$ cat config.mk
export PLATFORM = asap7
export DESIGN_NAME = bit_serializer
export DESIGN_NICKNAME = d
export VERILOG_FILES = /design/src/rtl/serializer_pkg.sv /design/src/rtl/bit_serializer_shift_reg.sv /design/src/rtl/bit_serializer.sv
export SDC_FILE = /design/constraint.sdc
export NUM_CORES = 1
export LEC_CHECK = 0
export ABC_AREA = 1
export BUFFER_PORTS_ARGS = -buffer_cell BUFx2_ASAP7_75t_R
export CORE_AREA = 1.2 1.2 6.5 6.7
export CORNER = TC
export CTS_BUF_LIST = BUFx2_ASAP7_75t_R BUFx4_ASAP7_75t_R BUFx8_ASAP7_75t_R
export DETAILED_ROUTE_END_ITERATION = 10
export DIE_AREA = 0 0 7.7 7.9
export PLACE_DENSITY_LB_ADDON = 0.1
export REMOVE_ABC_BUFFERS = 1
export SYNTH_ARGS = -nofsm -noshare
export SYNTH_HDL_FRONTEND = slang
export SYNTH_HIERARCHICAL = 1
export SYNTH_MINIMUM_KEEP_SIZE = 0
export SYNTH_SLANG_ARGS = --single-unit
$ cat constraint.sdc
# times in ps, capacitances in fF
create_clock -name clk -period 295 [get_ports clk]
set_input_delay 88.5 -clock clk [delete_from_list [all_inputs] [get_ports clk]]
set_output_delay 88.5 -clock clk [all_outputs]
set_load 5 [all_outputs]
$ cat src/rtl/serializer_pkg.sv
// Shared definitions for the bit serializer: FSM state type and default line level.
package serializer_pkg;

    typedef enum logic [1:0] {
        S_IDLE  = 2'd0,
        S_SHIFT = 2'd1,
        S_GAP   = 2'd2
    } ser_state_e;

    // Level driven on ser_out while no data bit is on the line.
    localparam logic IDLE_LEVEL_DEFAULT = 1'b0;

    // Width of the inter-word gap counter (GAP range 0..255).
    localparam int unsigned GAP_CNT_W = 8;

endpackage

$ cat src/rtl/bit_serializer_shift_reg.sv
// WIDTH-bit load/shift register; presents the next bit to send on bit_o.
module bit_shift_reg #(
    parameter int unsigned WIDTH     = 8,
    parameter bit          MSB_FIRST = 1'b1
) (
    input  logic             clk,
    input  logic             rst,
    input  logic             load_i,
    input  logic             shift_i,
    input  logic [WIDTH-1:0] data_i,
    output logic             bit_o
);

    logic [WIDTH-1:0] sr_q;
    logic [WIDTH-1:0] sr_d;

    // Load has priority; a shift moves the next bit toward the output end.
    always_comb begin
        sr_d = sr_q;
        if (load_i) begin
            sr_d = data_i;
        end else if (shift_i) begin
            if (MSB_FIRST) begin
                sr_d = {sr_q[WIDTH-2:0], 1'b0};
            end else begin
                sr_d = {1'b0, sr_q[WIDTH-1:1]};
            end
        end
    end

    // Shift register storage.
    always_ff @(posedge clk) begin
        if (rst) begin
            sr_q <= '0;
        end else begin
            sr_q <= sr_d;
        end
    end

    assign bit_o = MSB_FIRST ? sr_q[WIDTH-1] : sr_q[0];

endmodule

$ cat src/rtl/bit_serializer.sv
// Parallel-to-serial converter with a one-word holding register and optional
// idle gap between words. Feeds the serial pattern detector's input.
module bit_serializer
    import serializer_pkg::*;
#(
    parameter int unsigned WIDTH      = 8,
    parameter bit          MSB_FIRST  = 1'b1,
    parameter int unsigned GAP        = 0,
    parameter logic        IDLE_LEVEL = IDLE_LEVEL_DEFAULT
) (
    input  logic             clk,
    input  logic             rst,
    input  logic [WIDTH-1:0] din,
    input  logic             din_valid,
    output logic             din_ready,
    output logic             ser_out,
    output logic             ser_valid,
    output logic             frame_last,
    output logic             busy
);

    localparam int unsigned           CNT_W    = $clog2(WIDTH);
    localparam logic [CNT_W-1:0]      LAST_BIT = CNT_W'(WIDTH - 1);
    localparam logic [GAP_CNT_W-1:0]  GAP_LOAD = GAP_CNT_W'((GAP == 0) ? 0 : GAP - 1);

    ser_state_e             state_q, state_d;
    logic [WIDTH-1:0]       hold_q, hold_d;
    logic                   hold_full_q, hold_full_d;
    logic [CNT_W-1:0]       bit_cnt_q, bit_cnt_d;
    logic [GAP_CNT_W-1:0]   gap_cnt_q, gap_cnt_d;

    logic accept;
    logic xfer;
    logic sh_load;
    logic sh_shift;
    logic sh_bit;

    assign accept = din_valid && !hold_full_q;

    // Next-state logic: holding register fill, FSM sequencing and counters.
    always_comb begin
        state_d     = state_q;
        hold_d      = hold_q;
        hold_full_d = hold_full_q;
        bit_cnt_d   = bit_cnt_q;
        gap_cnt_d   = gap_cnt_q;
        xfer        = 1'b0;
        sh_shift    = 1'b0;

        if (accept) begin
            hold_d      = din;
            hold_full_d = 1'b1;
        end

        case (state_q)
            S_IDLE: begin
                if (hold_full_q) begin
                    xfer    = 1'b1;
                    state_d = S_SHIFT;
                end
            end
            S_SHIFT: begin
                if (bit_cnt_q == LAST_BIT) begin
                    if (GAP != 0) begin
                        state_d   = S_GAP;
                        gap_cnt_d = GAP_LOAD;
                    end else if (hold_full_q) begin
                        xfer = 1'b1;
                    end else begin
                        state_d = S_IDLE;
                    end
                end else begin
                    bit_cnt_d = bit_cnt_q + 1'b1;
                    sh_shift  = 1'b1;
                end
            end
            S_GAP: begin
                if (gap_cnt_q == '0) begin
                    if (hold_full_q) begin
                        xfer    = 1'b1;
                        state_d = S_SHIFT;
                    end else begin
                        state_d = S_IDLE;
                    end
                end else begin
                    gap_cnt_d = gap_cnt_q - 1'b1;
                end
            end
            default: state_d = S_IDLE;
        endcase

        // Accept needs hold empty and transfer needs hold full, so the two
        // hold_full_d updates can never collide on one edge.
        if (xfer) begin
            hold_full_d = 1'b0;
            bit_cnt_d   = '0;
        end
    end

    assign sh_load = xfer;

    // State, holding register and counter registers.
    always_ff @(posedge clk) begin
        if (rst) begin
            state_q     <= S_IDLE;
            hold_q      <= '0;
            hold_full_q <= 1'b0;
            bit_cnt_q   <= '0;
            gap_cnt_q   <= '0;
        end else begin
            state_q     <= state_d;
            hold_q      <= hold_d;
            hold_full_q <= hold_full_d;
            bit_cnt_q   <= bit_cnt_d;
            gap_cnt_q   <= gap_cnt_d;
        end
    end

    bit_shift_reg #(
        .WIDTH    (WIDTH),
        .MSB_FIRST(MSB_FIRST)
    ) u_shift (
        .clk    (clk),
        .rst    (rst),
        .load_i (sh_load),
        .shift_i(sh_shift),
        .data_i (hold_q),
        .bit_o  (sh_bit)
    );

    assign din_ready  = !hold_full_q;
    assign ser_valid  = (state_q == S_SHIFT);
    assign ser_out    = ser_valid ? sh_bit : IDLE_LEVEL;
    assign frame_last = ser_valid && (bit_cnt_q == LAST_BIT);
    assign busy       = hold_full_q || (state_q != S_IDLE);

endmodule
Word-level counts from Yosys, hierarchy flattened
Index checks and enable logic that the tools add are counted.
{"block": "totals", "output_inout_bits": 5, "regBits": 30, "elab_cells": 44, "input_bits": 11}
{"block": "op_classes", "reduce_logical": 12, "eq_ne": 7, "mux": 15, "addsub": 2, "bitwise": 2}
{"op": "two-way mux 8 bit", "n": 2}
{"op": "zero test 8 bit", "n": 1}
{"op": "two-way mux 2 bit", "n": 4}
{"op": "subtractor 8 x 1 -> 8 bit, second input constant", "n": 1}
{"op": "two-way mux 1 bit", "n": 7}
{"op": "inequality test 2 bit, second input constant", "n": 3}
{"op": "case mux 2 bit (3 select lines)", "n": 1}
{"op": "AND reduction 2 bit", "n": 2}
{"op": "AND reduction 4 bit", "n": 1}
{"op": "nonzero test 2 bit", "n": 2}
{"op": "adder 3 x 1 -> 3 bit, second input constant", "n": 1}
{"op": "equality test 3 bit, second input constant", "n": 1}
{"op": "case mux 1 bit (3 select lines)", "n": 1}
{"op": "equality test 2 x 1 -> 1 bit, second input constant", "n": 1}
{"op": "equality test 2 bit, second input constant", "n": 1}
{"op": "logical AND 1 bit", "n": 2}
{"op": "zero test 2 bit", "n": 1}
{"op": "inequality test 2 x 1 -> 1 bit, second input constant", "n": 1}
{"op": "inverter 1 bit", "n": 2}
{"op": "OR reduction 2 bit", "n": 1}
{"op": "zero test 1 bit", "n": 1}
{"op": "logical OR 1 bit", "n": 1}

Logic depth before layout (Yosys ltp)
Gate-level depths: netlist (run 1).
{"block": "logic_depth", "ltp_word": 5, "mapped_depth": 7, "mapped_depth_nobuf": 7}

Cells and area by module
The synthesis (run 1) kept the hierarchy.
{"module": "bit_serializer", "cells_per_inst": 70, "instances": 1, "area_each_um2": 8.573, "seq_area_each_um2": 3.791}
{"module": "bit_shift_reg", "cells_per_inst": 54, "instances": 1, "area_each_um2": 6.853, "seq_area_each_um2": 2.333}

Worst setup path before layout (run 1)
Ideal clock, no wire load.
{"block": "synth_timing", "path_kind": "flip-flop to flip-flop", "start": "register hold_full_q", "end": "register u_shift.sr_q[1]", "path_buffers": 2, "setup_slack_ps": 43.5, "arrival_ps": 230.0, "synth_period_minus_slack_ps": 251.5, "required_time_ps": 273.5, "path_stages_with_launch": 6, "path_cell_list": "DFFHQNx1 > BUFx2 > NOR2x1 > BUFx3 > OR3x1 > AOI21x1"}
{"block": "synth_between", "elab_chain_cells": 4}
{"element": "from (decl)", "line_no": "bit_serializer.sv:28", "rtl": "logic hold_full_q, hold_full_d;"}
{"element": "from (signal assigned)", "line_no": "bit_serializer.sv:113", "rtl": "hold_full_q <= hold_full_d;"}
{"element": "two-way mux 1 bit (*)", "line_no": "bit_serializer.sv:57, bit_serializer.sv:67, bit_serializer.sv:79"}
{"element": "two-way mux 1 bit (on tied branches)", "line_no": "bit_serializer.sv:78, bit_serializer.sv:63"}
{"element": "case mux 1 bit (3 select lines) (*)", "line_no": "bit_serializer.sv:55", "rtl": "case (state_q)"}
{"element": "net sh_load", "line_no": "bit_serializer.sv:34", "rtl": "logic sh_load;"}
{"element": "two-way mux 8 bit or nonzero test 2 bit (tied branches)"}
{"element": "to (signal assigned)", "line_no": "bit_serializer_shift_reg.sv:36", "rtl": "sr_q <= sr_d;"}
{"element": "to (decl)", "line_no": "bit_serializer_shift_reg.sv:14", "rtl": "logic [WIDTH-1:0] sr_q;"}
The timed path passes the listed nets; every way through them passes the cells marked *.
A chain may end at the register's enable or synchronous reset.

Final worst setup path (run 1)
{"block": "layout_timing", "start": "register bit_cnt_q[0]", "end": "output port frame_last"}
{"block": "layout_between", "elab_chain_cells": 2}
{"element": "from (decl)", "line_no": "bit_serializer.sv:29", "rtl": "logic [CNT_W-1:0] bit_cnt_q, bit_cnt_d;"}
{"element": "from (signal assigned)", "line_no": "bit_serializer.sv:114", "rtl": "bit_cnt_q <= bit_cnt_d;"}
{"element": "equality test 3 bit", "line_no": "bit_serializer.sv:134", "rtl": "assign frame_last = ser_valid && (bit_cnt_q == LAST_BIT);"}
{"element": "logical AND 1 bit", "line_no": "bit_serializer.sv:134"}
{"element": "to (decl)", "line_no": "bit_serializer.sv:18", "rtl": "output logic frame_last,"}
No other way between the ends.

==> qor.csv, run 1 <==
metric,value,unit
hold_viol_final,0,
synth_cells,124,
power_density,9660,nW/um^2
place_inst,174,
slew_headroom,76.2,%
synth_area_per_cell,0.124,sq um
syn-cell-area,15.4,sq um
numCtsBuffers,3,
initial_utilization,57.4,%
reg2regPathDepth,6,
ios,16,
place.gp.congestion,0.484,
period_share,97.4,%
grt_max_degree,14,
layoutNonFillerInstCount,180,
start_kind,register,
first_pass_iters,4,
r2r_setup_slack,53,ps
crit_chain,NOR2x2 -> AND3x1 -> BUFx2,
grt_pass1_vias,937,
hold_depth,2,
grtUsageTotal,4.98,%
maxCapViolations,0,
power,0.000172,W
clock_sinks,21,
synthTopCellsByArea,"DFFHQNx1 40%, OR3x1 9.1%, AOI21x1 6.8%, NOR2x1 6.8%, OAI21x1 6.8%",
area.growth.synth_to_final,15.5,%
die_x,7.70,microns
drc,0,
worst_clock_skew,3.77,ps
synthTopCellsByCount,"21 x DFFHQNx1, 16 x OR3x1, 12 x INVx1, 12 x NOR2x1",
worst_hold_slack,65.4,ps
min_to,u_shift/sr_q[1],
critPathSlowestCell,DFFHQNx1,
cp-end-kind,output port,
tightest_slew,76.1,ps
hp-start,rst,
setup_viol,0,
reg2reg_from,bit_cnt_q[0],
via_count,1006,
yosysWarnings,33,
drv_slew,0,
slowest_delay,74,ps
die-area,60.8,sq um
post-synth-top-count-cell,DFFHQNx1,
run_status,"complete, no violations",
synth_top_cell_by_area,DFFHQNx1,
synthArstFlopShare,0,%
power_leakage,14.9,nW
fmax,3480,MHz
routed_wl,228,microns
crit_required,207,ps
clk_pin_slew,35,ps
hold_path_class,input pin to register,
antenna_cells,0,
hpwl,177,microns
dr_wl_m4,18,microns
rr_endpoint,u_shift/sr_q[3],
grt_overflow,0,
irDropWorstVdd,4330,uV
drt-wirelength-per-cell,1.27,microns
cts-root-buf,BUFx2,
rows,19,
drive_above_1_share,31.0,%
m2Wirelength,91,microns
portBuffers,15,
critPathMaxFanout,3,
fp.dieH,7.90,microns
fp.coreArea,26.9,sq um
clk_latency,47,ps
seq_area_frac_synth,39.7,%
wl_m3,109,microns
cts-htree-levels,1,
synth_ff_type,DFFHQNx1,
grt_pass1_wl,391,microns
nNetsFinal,154,
cts_tree,done,
drtIter0Drc,7,
critPathKind,register to output port,
yosysTopAreaCellShare,39.7,%
viasPerCell,5.59,
synth-seq-cells,21,
setup_tns,0,ps
clock_path_buffers,2,
final_util,66.3,%
period_needed,287,ps
arrival,199,ps
synth_cell_types,21,
drtAntennaViolNets,0,
[layout by cell type, fill, tap and decap left out, drive strengths merged]
cell type  netlist  layout
XOR2             1       1
NOR2            14      14
AO21             8       8
NAND2            4       4
OAI21            9       9
OA21             1       1
NAND3            1       1
BUF              6      24
DFFHQN          21      21
AOI21            9       9
AND2             9       9
AND3             9       9
INV             16      16
OR3             16      16
[final cells by class]
class	instances	area, sq um
clock buffers	4	0.292
inverters	16	0.787
fillers	142	9.05
flip-flops and latches	21	6.15
multi-input cells	81	7.95
repair buffers	20	1.53
well taps	38	1.11
[state kept, by name (all words and copies together), names as in the netlist]
signal,count
u_shift/sr_q,8
hold_q,8
bit_cnt_q,3
state_q,1
hold_full_q,1
[through the flow]
stage               setup slack [ps]  cell area (sq um)
floorplan                      -29.6               14.9
global placement                56.8               17.3
detailed placement              54.8               17.3
CTS                             4.38               17.6
global route                  -0.660               17.8
finish                          7.64               17.8
[repair_timing]
item                                    CTS  global route
endpoints found under the setup margin    0             3
endpoints found under the hold margin     0             0
hold buffers                              0             0
resized for setup                         0             2
setup buffers                             0             2
[power breakdown]
part	internal [W]	leakage (nW)	total (W)	switching, W
logic	0.0000164	9.84	0.0000390	0.0000226
clock network	0.0000139	0.273	0.0000388	0.0000249
registers	0.0000903	4.79	0.0000943	0.00000403
total	0.000121	14.9	0.000172	0.0000515
[metal layers]
layer  vias up  global-route usage [%]  part of all wire, %
M7           -                       0                    0
M6           0                       0                    0
M5           0                    1.81                  3.5
M4          11                    2.53                  7.9
M3          36                    9.40                   48
M2         521                    10.6                   40
M1         438                       -                    -
[cells by family (layout without fill, tap and decap cells)]
logic type | after synthesis | in the layout | share of synthesized area (%)
buf+inv | 22 | 40 | 8.79
compound gates | 27 | 27 | 18.8
simple gates | 53 | 53 | 31.7
xor+xnor | 1 | 1 | 1.04
flops | 21 | 21 | 39.7
[critical path, delay by kind of cell (launching register included)]
| family | cells | cell delay [ps] |
|---|---|---|
| flip-flops | 1 | 74 |
| buffers and inverters | 1 | 28 |
| AND/OR/NAND/NOR | 2 | 50 |
[worst max-delay path by stage]
| stage | startpoint | endpoint | cells past startpoint |
|---|---|---|---|
| finish | bit_cnt_q[0] | frame_last | 3 |
| global route | bit_cnt_q[0] | frame_last | 3 |
| CTS | state_q[0] | frame_last | 3 |
| detailed placement | bit_cnt_q[0] | u_shift/sr_q[7] | 6 |
| global placement | bit_cnt_q[0] | u_shift/sr_q[7] | 6 |
| floorplan | bit_cnt_q[0] | u_shift/sr_q[1] | 7 |
Note: power is estimated with default switching activity, not from simulation.
==> inputs of run 2 (changes only) <==
REMOVE_ABC_BUFFERS = not set   (was 1)
==> run 2 against run 1 <==
Total power grew 0.45%. Critical path type unchanged. Sequential share of layout area shrank 0.28 points. Critical endpoint unchanged. Wire length is 5.3% higher. First-iteration DRC count up 57%. Via count about the same. Clock skew increased by 0.58 ps. Global-route usage rose by 0.66 points. Register-to-register slack better by 2 ps. Non-clock buffer count up 1. Combinational power increased by 5%.
==> qor.csv, run 2 (synthesis gave the netlist of run 1 again) <==
metric,value,unit,change
power,0.000173,W,was 0.000172 W
hp-start,rst,,unchanged
initial_utilization,57.4,%,unchanged
crit_chain,NOR2x2 -> AND3x1 -> BUFx2,,unchanged
cts_resized,0,,unchanged
clock_path_buffers,2,,unchanged
slowest_delay,73,ps,was 74 ps
layout_common_cells,"21 x DFFHQNx1, 19 x BUFx2, 16 x OR3x1",,"was 19 x DFFHQNx1, 19 x BUFx2, 16 x OR3x1"
final_util,66.5,%,was 66.3%
rsz0062_at_grt,false,,
power_density,9670,nW/um^2,was 9660 nW/um^2
grtUsageTotal,5.65,%,was 4.98%
hold_depth,2,,unchanged
cts-root-buf,BUFx2,,unchanged
fp.coreArea,26.9,sq um,unchanged
clock_sinks,21,,unchanged
place.gp.congestion,0.499,,was 0.484
critPathMaxFanout,3,,unchanged
reg2regPathDepth,7,,was 6
grt_max_degree,15,,was 14
rows,19,,unchanged
drt-wirelength-per-cell,1.33,microns,was 1.27 microns
top_regs,"hold_q (8), u_shift/sr_q (8), bit_cnt_q (3)",,unchanged
reg2reg_from,bit_cnt_q[0],,unchanged
via_count,1007,,was 1006
grt_pass1_wl,440,microns,was 391 microns
fmax,3500,MHz,was 3480 MHz
slew_headroom,77.9,%,was 76.2%
first_pass_iters,2,,was 4
worst_clock_skew,4.35,ps,was 3.77 ps
drv_slew,0,,unchanged
syn_nets,135,,
rr_endpoint,u_shift/sr_q[4],,was u_shift/sr_q[3]
viasPerCell,5.56,,was 5.59
drive_above_1_share,30.1,%,was 31.0%
grt_overflow,0,,unchanged
irDropWorstVdd,4900,uV,was 4330 uV
nNetsFinal,155,,was 154
clk_latency,47,ps,about the same
critPathKind,register to output port,,unchanged
period_needed,285,ps,was 287 ps
numCtsBuffers,3,,unchanged
die_x,7.70,microns,unchanged
period_share,96.8,%,was 97.4%
crit_family,flip-flops,,unchanged
setup_tns,0,ps,unchanged
hold_path_class,input pin to register,,unchanged
holdBufCountCts,0,,unchanged
arrival,197,ps,was 199 ps
portBuffers,15,,unchanged
worst_hold_slack,64.7,ps,was 65.4 ps
drtAntennaViolNets,0,,unchanged
maxCapViolations,0,,unchanged
grt_pass1_vias,1044,,was 937
path_buf_inv,1,,unchanged
nFillCells,176,,was 142
critPathSlowestCell,DFFHQNx1,,unchanged
cp-end-kind,output port,,unchanged
area.growth.synth_to_final,15.9,%,was 15.5%
hpwl,190,microns,was 177 microns
drtIter0Drc,11,,was 7
clk_pin_slew,36,ps,was 35 ps
cts-htree-levels,1,,unchanged
run_status,"complete, no violations",,unchanged
crit_required,207,ps,about the same
hold_viol_final,0,,unchanged
ios,16,,unchanged
power_leakage,14.9,nW,about the same
min_to,u_shift/sr_q[2],,was u_shift/sr_q[1]
setup_viol,0,,unchanged
routed_wl,240,microns,was 228 microns
fp.dieH,7.90,microns,unchanged
start_kind,register,,unchanged
die-area,60.8,sq um,unchanged
tightest_slew,70.8,ps,was 76.1 ps
r2r_setup_slack,55,ps,was 53 ps
drc,0,,unchanged
antenna_cells,0,,unchanged
cts_tree,done,,unchanged
final_common_cell,DFFHQNx1,,
## run 2: cell types whose count changed in the layout (fill, tap and decap cells not counted)
cell	delta
DFFHQNx2	-2
BUFx3	+1
DFFHQNx1	+2
## run 2: worst reg2reg max path, stage delays in order, from the launching register on
cell and delay [ps]:
DFFHQNx1 74, NOR2x2 24, AOI21x1 20, BUFx3 35
INVx4 12, NAND2x2 27, OAI21x1 20, AOI21x1 14
## run 2: final cells by class
type | instances | area (sq um) | share of cell area [%]
multi-input cells | 81 | 7.95 | 44.5
flip-flops and latches | 21 | 6.12 | 34.3
repair buffers | 21 | 1.62 | 9.05
well taps | 38 | 1.11 | 6.20
inverters | 16 | 0.787 | 4.40
clock buffers | 4 | 0.292 | 1.63
## run 2: repair_timing
action,in CTS,in global routing
endpoints found under the hold margin,0,0
setup buffers,0,2
endpoints found under the setup margin,0,1
## run 2: power by group
| part | leakage (nW) | internal (W) | switching (W) |
|---|---|---|---|
| Clock | 0.273 | 0.0000139 | 0.0000252 |
| Sequential | 4.68 | 0.0000901 | 0.00000283 |
| Combinational | 9.97 | 0.0000168 | 0.0000240 |
| Total | 14.9 | 0.000121 | 0.0000520 |
## run 2: per-layer routing
| layer | wire length (microns) | vias up | global-route usage, % |
|---|---|---|---|
| M1 | - | 440 | - |
| M6 | 0 | 0 | 0 |
| M4 | 18 | 11 | 2.60 |
| M5 | 9 | 0 | 2.54 |
| M2 | 99 | 521 | 12.1 |
| M7 | 0 | - | 0 |
| M3 | 112 | 35 | 10.4 |
## run 2: how the worst max path moves through the flow
stage / startpoint / end / cells after the start
global route: bit_cnt_q[0] / frame_last / 3
global placement: bit_cnt_q[0] / u_shift/sr_q[2] / 7
detailed placement: bit_cnt_q[0] / u_shift/sr_q[2] / 7
CTS: state_q[0] / frame_last / 3
finish: bit_cnt_q[0] / frame_last / 3
floorplan: hold_full_q / u_shift/sr_q[1] / 5
## run 2: metrics by stage
| stage | cells | setup slack (ps) | area, sq um |
|---|---|---|---|
| floorplan | 124 | 43.5 | 15.4 |
| CTS | 179 | 4.25 | 17.7 |
| detailed placement | 175 | 58.1 | 17.4 |
| global route | 181 | 1.29 | 17.9 |
| global placement | 175 | 61.4 | 17.4 |
| finish | 181 | 9.58 | 17.9 |
==> inputs of run 3 (changes only) <==
CORE_AREA = 1.2 1.2 6.3 6.5   (was 1.2 1.2 6.5 6.7)
DIE_AREA = 0 0 7.5 7.7   (was 0 0 7.7 7.9)
SYNTH_HIERARCHICAL = not set   (was 1)
SYNTH_MINIMUM_KEEP_SIZE = not set   (was 0)
==> run 3 against run 2 <==
Clock power about the same. Largest cell class unchanged. Synthesized cell count shrank 9.7%. Combinational power down 15%. First-iteration DRC count stayed put. Register-to-register slack gained 9 ps. Critical path depth rose by 1. Clock-buffer cell count is the same. Die area fell by 5.1%. Critical path type unchanged. Critical endpoint unchanged.
==> qor.csv, run 3 <==
metric,value,unit,change
die_x,7.50,microns,was 7.70 microns
place_ws,44.9,ps,was 58.1 ps
drive_above_1_share,33.3,%,was 30.1%
reg2regPathDepth,5,,was 7
syn_nets,123,,was 135
setup_slack,5.94,ps,was 9.58 ps
portBuffers,15,,unchanged
post-synth-top-count-cell,AOI21x1,,was DFFHQNx1
place_inst,165,,was 175
layoutNonFillerInstCount,170,,was 181
setup_viol,0,,unchanged
final_util,66.4,%,was 66.5%
slew_headroom,65.2,%,was 77.9%
start_kind,register,,unchanged
viasPerCell,5.31,,was 5.56
drtIter0Drc,11,,unchanged
drt-wirelength-per-cell,1.22,microns,was 1.33 microns
clk_latency,47,ps,about the same
reg2reg_from,state_q[0],,was bit_cnt_q[0]
period_share,98.0,%,was 96.8%
yosysWarnings,1,,was 33
synthTopCellsByCount,"25 x AOI21x1, 21 x DFFHQNx1, 20 x NAND2x1",,"was 21 x DFFHQNx1, 16 x OR3x1, 12 x INVx1, 12 x NOR2x1"
power_density,9920,nW/um^2,was 9670 nW/um^2
seq_area_frac_synth,42.3,%,was 39.7%
first_pass_iters,2,,unchanged
synth-seq-cells,21,,unchanged
synth_top_cell_by_area,DFFHQNx1,,unchanged
min_to,u_shift.sr_q[1],,was u_shift/sr_q[2]
crit_required,207,ps,about the same
drtAntennaViolNets,0,,unchanged
cp-end-kind,output port,,unchanged
worst_hold_slack,55.2,ps,was 64.7 ps
critPathMaxFanout,4,,was 3
yosysTopAreaCellShare,42.3,%,was 39.7%
clock_sinks,21,,unchanged
cts_tree,done,,unchanged
fp.coreArea,25.8,sq um,was 26.9 sq um
final_common_cell,AOI21x1,,was DFFHQNx1
synth_area_per_cell,0.129,sq um,was 0.124 sq um
clk_pin_slew,35,ps,was 36 ps
synthArstFlopShare,0,%,unchanged
drv_slew,0,,unchanged
grt_overflow,0,,unchanged
drc,0,,unchanged
crit_chain,NOR2x2 -> NAND2x2 -> NOR2x1 -> BUFx3,,was NOR2x2 -> AND3x1 -> BUFx2
grt_pass1_vias,886,,was 1044
rr_endpoint,bit_cnt_q[1],,was u_shift/sr_q[4]
worst_clock_skew,3.45,ps,was 4.35 ps
synth_cells,112,,was 124
hp-start,rst,,unchanged
die-area,57.8,sq um,was 60.8 sq um
ios,16,,unchanged
clock_path_buffers,2,,unchanged
rows,19,,unchanged
area.growth.synth_to_final,18.3,%,was 15.9%
layout_common_cells,"25 x AOI21x1, 20 x NAND2x1, 20 x DFFHQNx1",,"was 21 x DFFHQNx1, 19 x BUFx2, 16 x OR3x1"
r2r_setup_slack,65,ps,was 55 ps
top_regs,"hold_q (8), u_shift.sr_q (8), bit_cnt_q (3)",,"was hold_q (8), u_shift/sr_q (8), bit_cnt_q (3)"
synth_ff_type,DFFHQNx1,,unchanged
hold_depth,2,,unchanged
via_count,903,,was 1007
hpwl,160,microns,was 190 microns
slowest_delay,73,ps,about the same
synthTopCellsByArea,"DFFHQNx1 42%, AOI21x1 20%, NAND2x1 12%, OA211x2 6.5%, INVx1 5.7%",,"was DFFHQNx1 40%, OR3x1 9.1%, AOI21x1 6.8%, NOR2x1 6.8%, OAI21x1 6.8%"
period_needed,289,ps,was 285 ps
critPathLaunch,bit_cnt_q[1],,was bit_cnt_q[0]
holdBufCountCts,0,,unchanged
hold_viol_final,0,,unchanged
hold_path_class,input pin to register,,unchanged
routed_wl,208,microns,was 240 microns
fp.dieH,7.70,microns,was 7.90 microns
fmax,3460,MHz,was 3500 MHz
cts-root-buf,BUFx2,,unchanged
irDropWorstVdd,3750,uV,was 4900 uV
grtUsageTotal,4.87,%,was 5.65%
tightest_slew,111,ps,was 70.8 ps
power_leakage,13.8,nW,was 14.9 nW
synth_cell_types,15,,was 21
numCtsBuffers,3,,unchanged
antenna_cells,0,,unchanged
cts-htree-levels,1,,unchanged
arrival,201,ps,was 197 ps
rsz0062_at_grt,true,,was false
syn-cell-area,14.5,sq um,was 15.4 sq um
run_status,"complete, no violations",,unchanged
initial_utilization,56.1,%,was 57.4%
maxCapViolations,0,,unchanged
critPathKind,register to output port,,unchanged
nNetsFinal,144,,was 155
place.gp.congestion,0.471,,was 0.499
grt_max_degree,17,,was 15
grt_pass1_wl,359,microns,was 440 microns
critPathSlowestCell,DFFHQNx1,,unchanged
run 3: critical path: cells and delay by family (launching register included):
kind,cells,cell delay [ps]
AND/OR/NAND/NOR,3,53
flip-flops,1,73
buffers and inverters,1,27
run 3: timing repair:
action | 4_1_cts | 5_1_grt
resized for setup | 1 | 2
setup endpoints to repair | 1 | 1
setup buffers | 1 | 0
run 3: final cells by class:
class / count / area [sq um]
fillers: 177 / 8.65
multi-input cells: 68 / 7.23
flip-flops and latches: 21 / 6.14
repair buffers: 18 / 1.37
well taps: 38 / 1.11
inverters: 21 / 0.977
clock buffers: 4 / 0.292
run 3: power by group:
part / internal [W] / total [W] / switching (W)
sequential: 0.0000912 / 0.0000961 / 0.00000495
combinational: 0.0000130 / 0.0000345 / 0.0000215
clock: 0.0000139 / 0.0000392 / 0.0000253
total: 0.000118 / 0.000170 / 0.0000517
run 3: worst max path at each step:
stage	to	slack [ps]	depth (start not counted)
3_5_place_dp	frame_last	45	4
6_report	frame_last	6	4
5_1_grt	frame_last	-1	4
4_1_cts	frame_last	0.8	4
2_1_floorplan	hold_q[5]	61	4
3_3_place_gp	frame_last	48	4
run 3: kinds of logic after synthesis:
kind of cell           after synthesis  synth area share (%)
AO/OA/AOI/OAI                       39                  30.8
AND/OR/NAND/NOR                     29                  19.2
buffers and inverters               23                  7.66
flip-flops                          21                  42.3
run 3: stage by stage:
stage / TNS [ps] / instance area [sq um] / total power (W)
after floorplan: 0 / 14.5 / 0.000127
after global placement: 0 / 16.7 / 0.000134
after detailed placement: 0 / 16.7 / 0.000134
after CTS: 0 / 17.1 / 0.000171
after global routing: -1.49 / 17.1 / 0.000175
final: 0 / 17.1 / 0.000170
run 3: routing by layer:
metal	wire length [microns]	up-vias	track usage [%]
M1	-	399	-
M2	81	463	9.95
M3	105	28	9.66
M4	11	13	1.69
M5	9	0	2.46
M6	0	0	0
M7	0	-	0
